File: src/rtl/beam_delay_scheduler.sv
// Per-tap delay index scheduler: the host fills a shadow bank, and the bank is then copied
// atomically to the active outputs on a frame boundary, so every tap switches on the same frame.
module beam_delay_scheduler #(
   parameter int unsigned NUMBER_OF_CHANNELS = 4,
   parameter int unsigned BUFFER_SIZE        = 16,
   parameter int unsigned ADDR_W             = $clog2(2 * NUMBER_OF_CHANNELS) + 1,
   localparam int unsigned NUM_TAPS          = 2 * NUMBER_OF_CHANNELS,
   localparam int unsigned IDX_W             = $clog2(BUFFER_SIZE)
) (
   input  logic                      clk,
   input  logic                      rst_n,
   input  logic                      frame_strobe,
   input  logic                      cmd_valid,
   output logic                      cmd_ready,
   input  logic [ADDR_W-1:0]         cmd_addr,
   input  logic                      cmd_bcast,
   input  logic [IDX_W-1:0]          cmd_data,
   input  logic                      commit_req,
   input  logic                      commit_abort,
   input  logic                      err_clr,
   output logic [NUM_TAPS*IDX_W-1:0] delay_index,
   output logic                      commit_pending,
   output logic                      applied,
   output logic                      err
);

   typedef enum logic [0:0] {StIdle, StArmed} state_e;

   localparam logic [ADDR_W-1:0] TapLimit = ADDR_W'(NUM_TAPS);

   state_e                    state_q;
   logic [NUM_TAPS*IDX_W-1:0] shadow_q;
   logic [NUM_TAPS*IDX_W-1:0] active_q;
   logic                      applied_q;
   logic                      err_q;

   logic wr_fire;
   logic addr_bad;

   assign wr_fire  = cmd_valid && (state_q == StIdle);
   // The address MSB exists purely so that writes past the last tap can be detected.
   assign addr_bad = !cmd_bcast && (cmd_addr >= TapLimit);

   always_ff @(posedge clk or negedge rst_n) begin
      if (!rst_n) begin
         state_q   <= StIdle;
         shadow_q  <= '0;
         active_q  <= '0;
         applied_q <= 1'b0;
         err_q     <= 1'b0;
      end else begin
         applied_q <= 1'b0;

         if (wr_fire) begin
            for (int unsigned i = 0; i < NUM_TAPS; i++) begin
               if (cmd_bcast || (cmd_addr == ADDR_W'(i))) begin
                  shadow_q[i*IDX_W +: IDX_W] <= cmd_data;
               end
            end
         end

         // A new error takes priority over a simultaneous clear.
         if (wr_fire && addr_bad) begin
            err_q <= 1'b1;
         end else if (err_clr) begin
            err_q <= 1'b0;
         end

         case (state_q)
            StIdle: begin
               // A strobe here never copies; the copy waits for the next boundary.
               if (commit_req) begin
                  state_q <= StArmed;
               end
            end
            StArmed: begin
               if (commit_abort) begin
                  state_q <= StIdle;
               end else if (frame_strobe) begin
                  active_q  <= shadow_q;
                  applied_q <= 1'b1;
                  state_q   <= StIdle;
               end
            end
            default: state_q <= StIdle;
         endcase
      end
   end

   assign cmd_ready      = (state_q == StIdle);
   assign commit_pending = (state_q == StArmed);
   assign delay_index    = active_q;
   assign applied        = applied_q;
   assign err            = err_q;

   a_applied_idle : assert property (@(posedge clk) disable iff (!rst_n)
      applied_q |-> (state_q == StIdle));

   a_ready_excl : assert property (@(posedge clk) disable iff (!rst_n)
      !(cmd_ready && commit_pending));

endmodule

File: config.mk
export PLATFORM = asap7
export DESIGN_NAME = beam_delay_scheduler
export DESIGN_NICKNAME = d
export VERILOG_FILES = /design/src/rtl/beam_delay_scheduler.sv
export SDC_FILE = /design/constraint.sdc
export NUM_CORES = 1
export LEC_CHECK = 0
export ABC_AREA = 0
export BUFFER_PORTS_ARGS = -buffer_cell BUFx2_ASAP7_75t_R
export CORE_UTILIZATION = 30
export CORNER = BC
export CTS_CLUSTER_DIAMETER = 10
export DETAILED_ROUTE_END_ITERATION = 10
export SETUP_SLACK_MARGIN = 15.0
export SYNTH_ARGS = -nofsm -noshare
export SYNTH_HDL_FRONTEND = slang
export SYNTH_SLANG_ARGS = --single-unit
export TNS_END_PERCENT = 5
File: constraint.sdc
# times in ps, capacitances in fF
create_clock -name clk -period 200 [get_ports clk]
set_input_delay 0 -clock clk [delete_from_list [all_inputs] [get_ports clk]]
set_output_delay 0 -clock clk [all_outputs]
set_load 2 [all_outputs]
==> flow_metrics.tcl <==
set metrics [dict create \
    post-dp-hpwl_um 579 \
    grt-ovfl-total 0 \
    core_area_um2 142 \
    placement_rows 44 \
    wire_per_inst_um 1.62 \
    cap_viol_max_count 0 \
    synth_area_um2 43.6 \
    ys_types 24 \
    grt_max_degree 43 \
    finalHoldViolations 0 \
    placed_cell_area_um2 52.0 \
    io_pins 52 \
    worstPathRequired_ps 230 \
    dr.pass1.iters 2 \
    drc_errors 0 \
    finalWorstSetupSlack_ps 38.2 \
    gp_congestion 0.527 \
    area_delta_synth_final_pct 27.9 \
    vias 2812 \
    cp.arrival_ps 192 \
    ctsResizeCount 0 \
    synth-seq-cells 67 \
    path_buf_inv 1 \
    track_usage_pct 5.18 \
    syn_inst 247 \
    antennaDiodeCount 0 \
    min_path_type "in -> reg" \
    path_cells "BUFx3 > AND2x4 > NAND2x1 > OAI22x1" \
    slew_headroom_pct 71.4 \
    cts.sinks 67 \
    final_common_cell "BUFx2" \
    fillers 726 \
    place_ws_ps 42.3 \
    final-max-slew-violation-count 0 \
    start_util_pct 30.6 \
    crit_slowest_cell "DFFASRHQNx1" \
    tritoncts "done" \
    worst_slew_pin_slew_ps 91.6 \
    final_cell_area_um2 55.7 \
    dieArea_um2 197 \
    yosysWarnings 1 \
    setup_viol 0 \
    status "finished, final reports clean" \
    critical-path-max-stage-delay_ps 51 \
    cts_buffer_depth 2 \
    syn_avg_cell_area_um2 0.176 \
    layout_common_cells "BUFx2, DFFASRHQNx1, TIEHIx1, INVx1, OA21x2" \
    fin_tns_setup_ps 0 \
    cp_top_family "flip-flops" \
    routed_wl_um 797 \
    grt_pass1_wl_um 1300 \
    power_density_mw_per_mm2 26400 \
    cts_made_buffers 9 \
    rsz0062_at_grt "false" \
    fmax_ghz 6.18 \
    worstSetupStartpointType "flop" \
    synthArstFlopShare_pct 100 \
    path_class "reg -> reg" \
    ir_drop_mv 5.95 \
    clk_latency_ps 44 \
    io_buffers 51 \
    finClkSkew_ps 2.20 \
    die_x_um 14.0 \
    drive_above_1_share_pct 38.4 \
    drt_iter0_drc 62 \
    clockRootBuffer "BUFx4" \
    period_share_pct 80.9 \
    ys_dominant_reg_cell "DFFASRHQNx1" \
    drtAntennaViolNets 0 \
    crit_fanout 8 \
    clkTransAtPathRegs_ps 15 \
    cellLeakagePower_uw 0.0235 \
    dieHeight_um 14.0 \
    end_kind "flop" \
    grt_pass1_vias 2666 \
    htreeDepth 3 \
    post-route-min-period_ps 162 \
    layout.nets 420 \
    ys_seq_area_share_pct 58.3 \
    via_per_inst 5.72 \
]
area by class of cell:
type | instances | area, µm² | area share, %
Clock buffer | 11 | 1.33 | 2.38
Multi-Input combinational cell | 128 | 14.9 | 26.7
Inverter | 43 | 1.94 | 3.48
Timing Repair Buffer | 88 | 6.66 | 12.0
Sequential cell | 67 | 25.4 | 45.6
Tap cell | 88 | 2.57 | 4.61
Tie cell | 67 | 2.93 | 5.26
sequential cells by signal, indices dropped and copies added, names as in the netlist:
register / flops
delay_index: 32
shadow_q: 32
applied: 1
commit_pending: 1
err: 1
metrics by stage:
stage          std cells  hold WS, ps  power, µW  utilization (%)
6_report             492        0.610       1470             39.1
3_3_place_gp         449         15.2       1150             36.5
3_5_place_dp         449         15.5       1150             36.5
4_1_cts              492        0.166       1490             39.1
2_1_floorplan        313        -16.9       1010                -
5_1_grt              492        0.838       1520             39.1
repair_timing:
action                    4_1_cts  5_1_grt
hold endpoints to repair       61        0
setup buffers                   0        0
hold buffers                   32        0
path summary, 6_finish.rpt:
kind | from | end | slack [ps] | depth (start not counted)
worst min-delay path | cmd_data[3] | shadow_q[3]$_DFFE_PN0P_ | 0.6 | 3
max in group asynchronous | rst_n | delay_index[8]$_DFFE_PN0P_ | 159 | 5
min in group asynchronous | rst_n | delay_index[17]$_DFFE_PN0P_ | 7 | 5
worst min register to register | shadow_q[1]$_DFFE_PN0P_ | shadow_q[1]$_DFFE_PN0P_ | 40 | 1
worst max register to register | commit_pending$_DFF_PN0_ | shadow_q[15]$_DFFE_PN0P_ | 38 | 4
worst max-delay path | commit_pending$_DFF_PN0_ | shadow_q[15]$_DFFE_PN0P_ | 38 | 4
where the power goes:
group	total [µW]	switching [µW]	internal, µW	leakage, µW
sequential	705	75.3	630	0.00790
clock	321	158	163	0.00107
combinational	447	228	219	0.0145
total	1470	461	1010	0.0235
cell families after synthesis:
group / after synthesis / share of synthesized area (%)
buffers and inverters: 51 / 7.43
other: 1 / 0.100
and+or+nand+nor: 54 / 12.5
AOI/OAI and AO/OA: 74 / 21.6
DFF: 67 / 58.3
cells in the mapped netlist, types with 2 or more instances:
cell type	number	area, µm²
AND4x1	2	0.204
BUFx12f	3	0.787
BUFx3	2	0.175
DFFASRHQNx1	67	25.4
INVx1	41	1.79
NAND2x1	35	3.06
NAND2x2	3	0.437
NOR2x1	3	0.262
NOR2x2	6	0.875
OA21x2	37	3.78
OA31x2	4	0.875
OAI22x1	31	4.52
OR2x2	2	0.175
per-layer routing:
metal / GRT usage [%] / vias up / routed length [µm]
M1: - / 1052 / -
M2: 11.5 / 1614 / 331
M3: 10.2 / 106 / 388
M4: 2.10 / 40 / 50
M5: 1.50 / 0 / 26
M6: 0 / 0 / 0
M7: 0 / - / 0
worst register-to-register path, stage delays in order (launching register included):
cell and delay (ps):
DFFASRHQNx1 51, BUFx3 23, AND2x4 22, NAND2x1 31
OAI22x1 21
(Power assumes the default switching activity.)
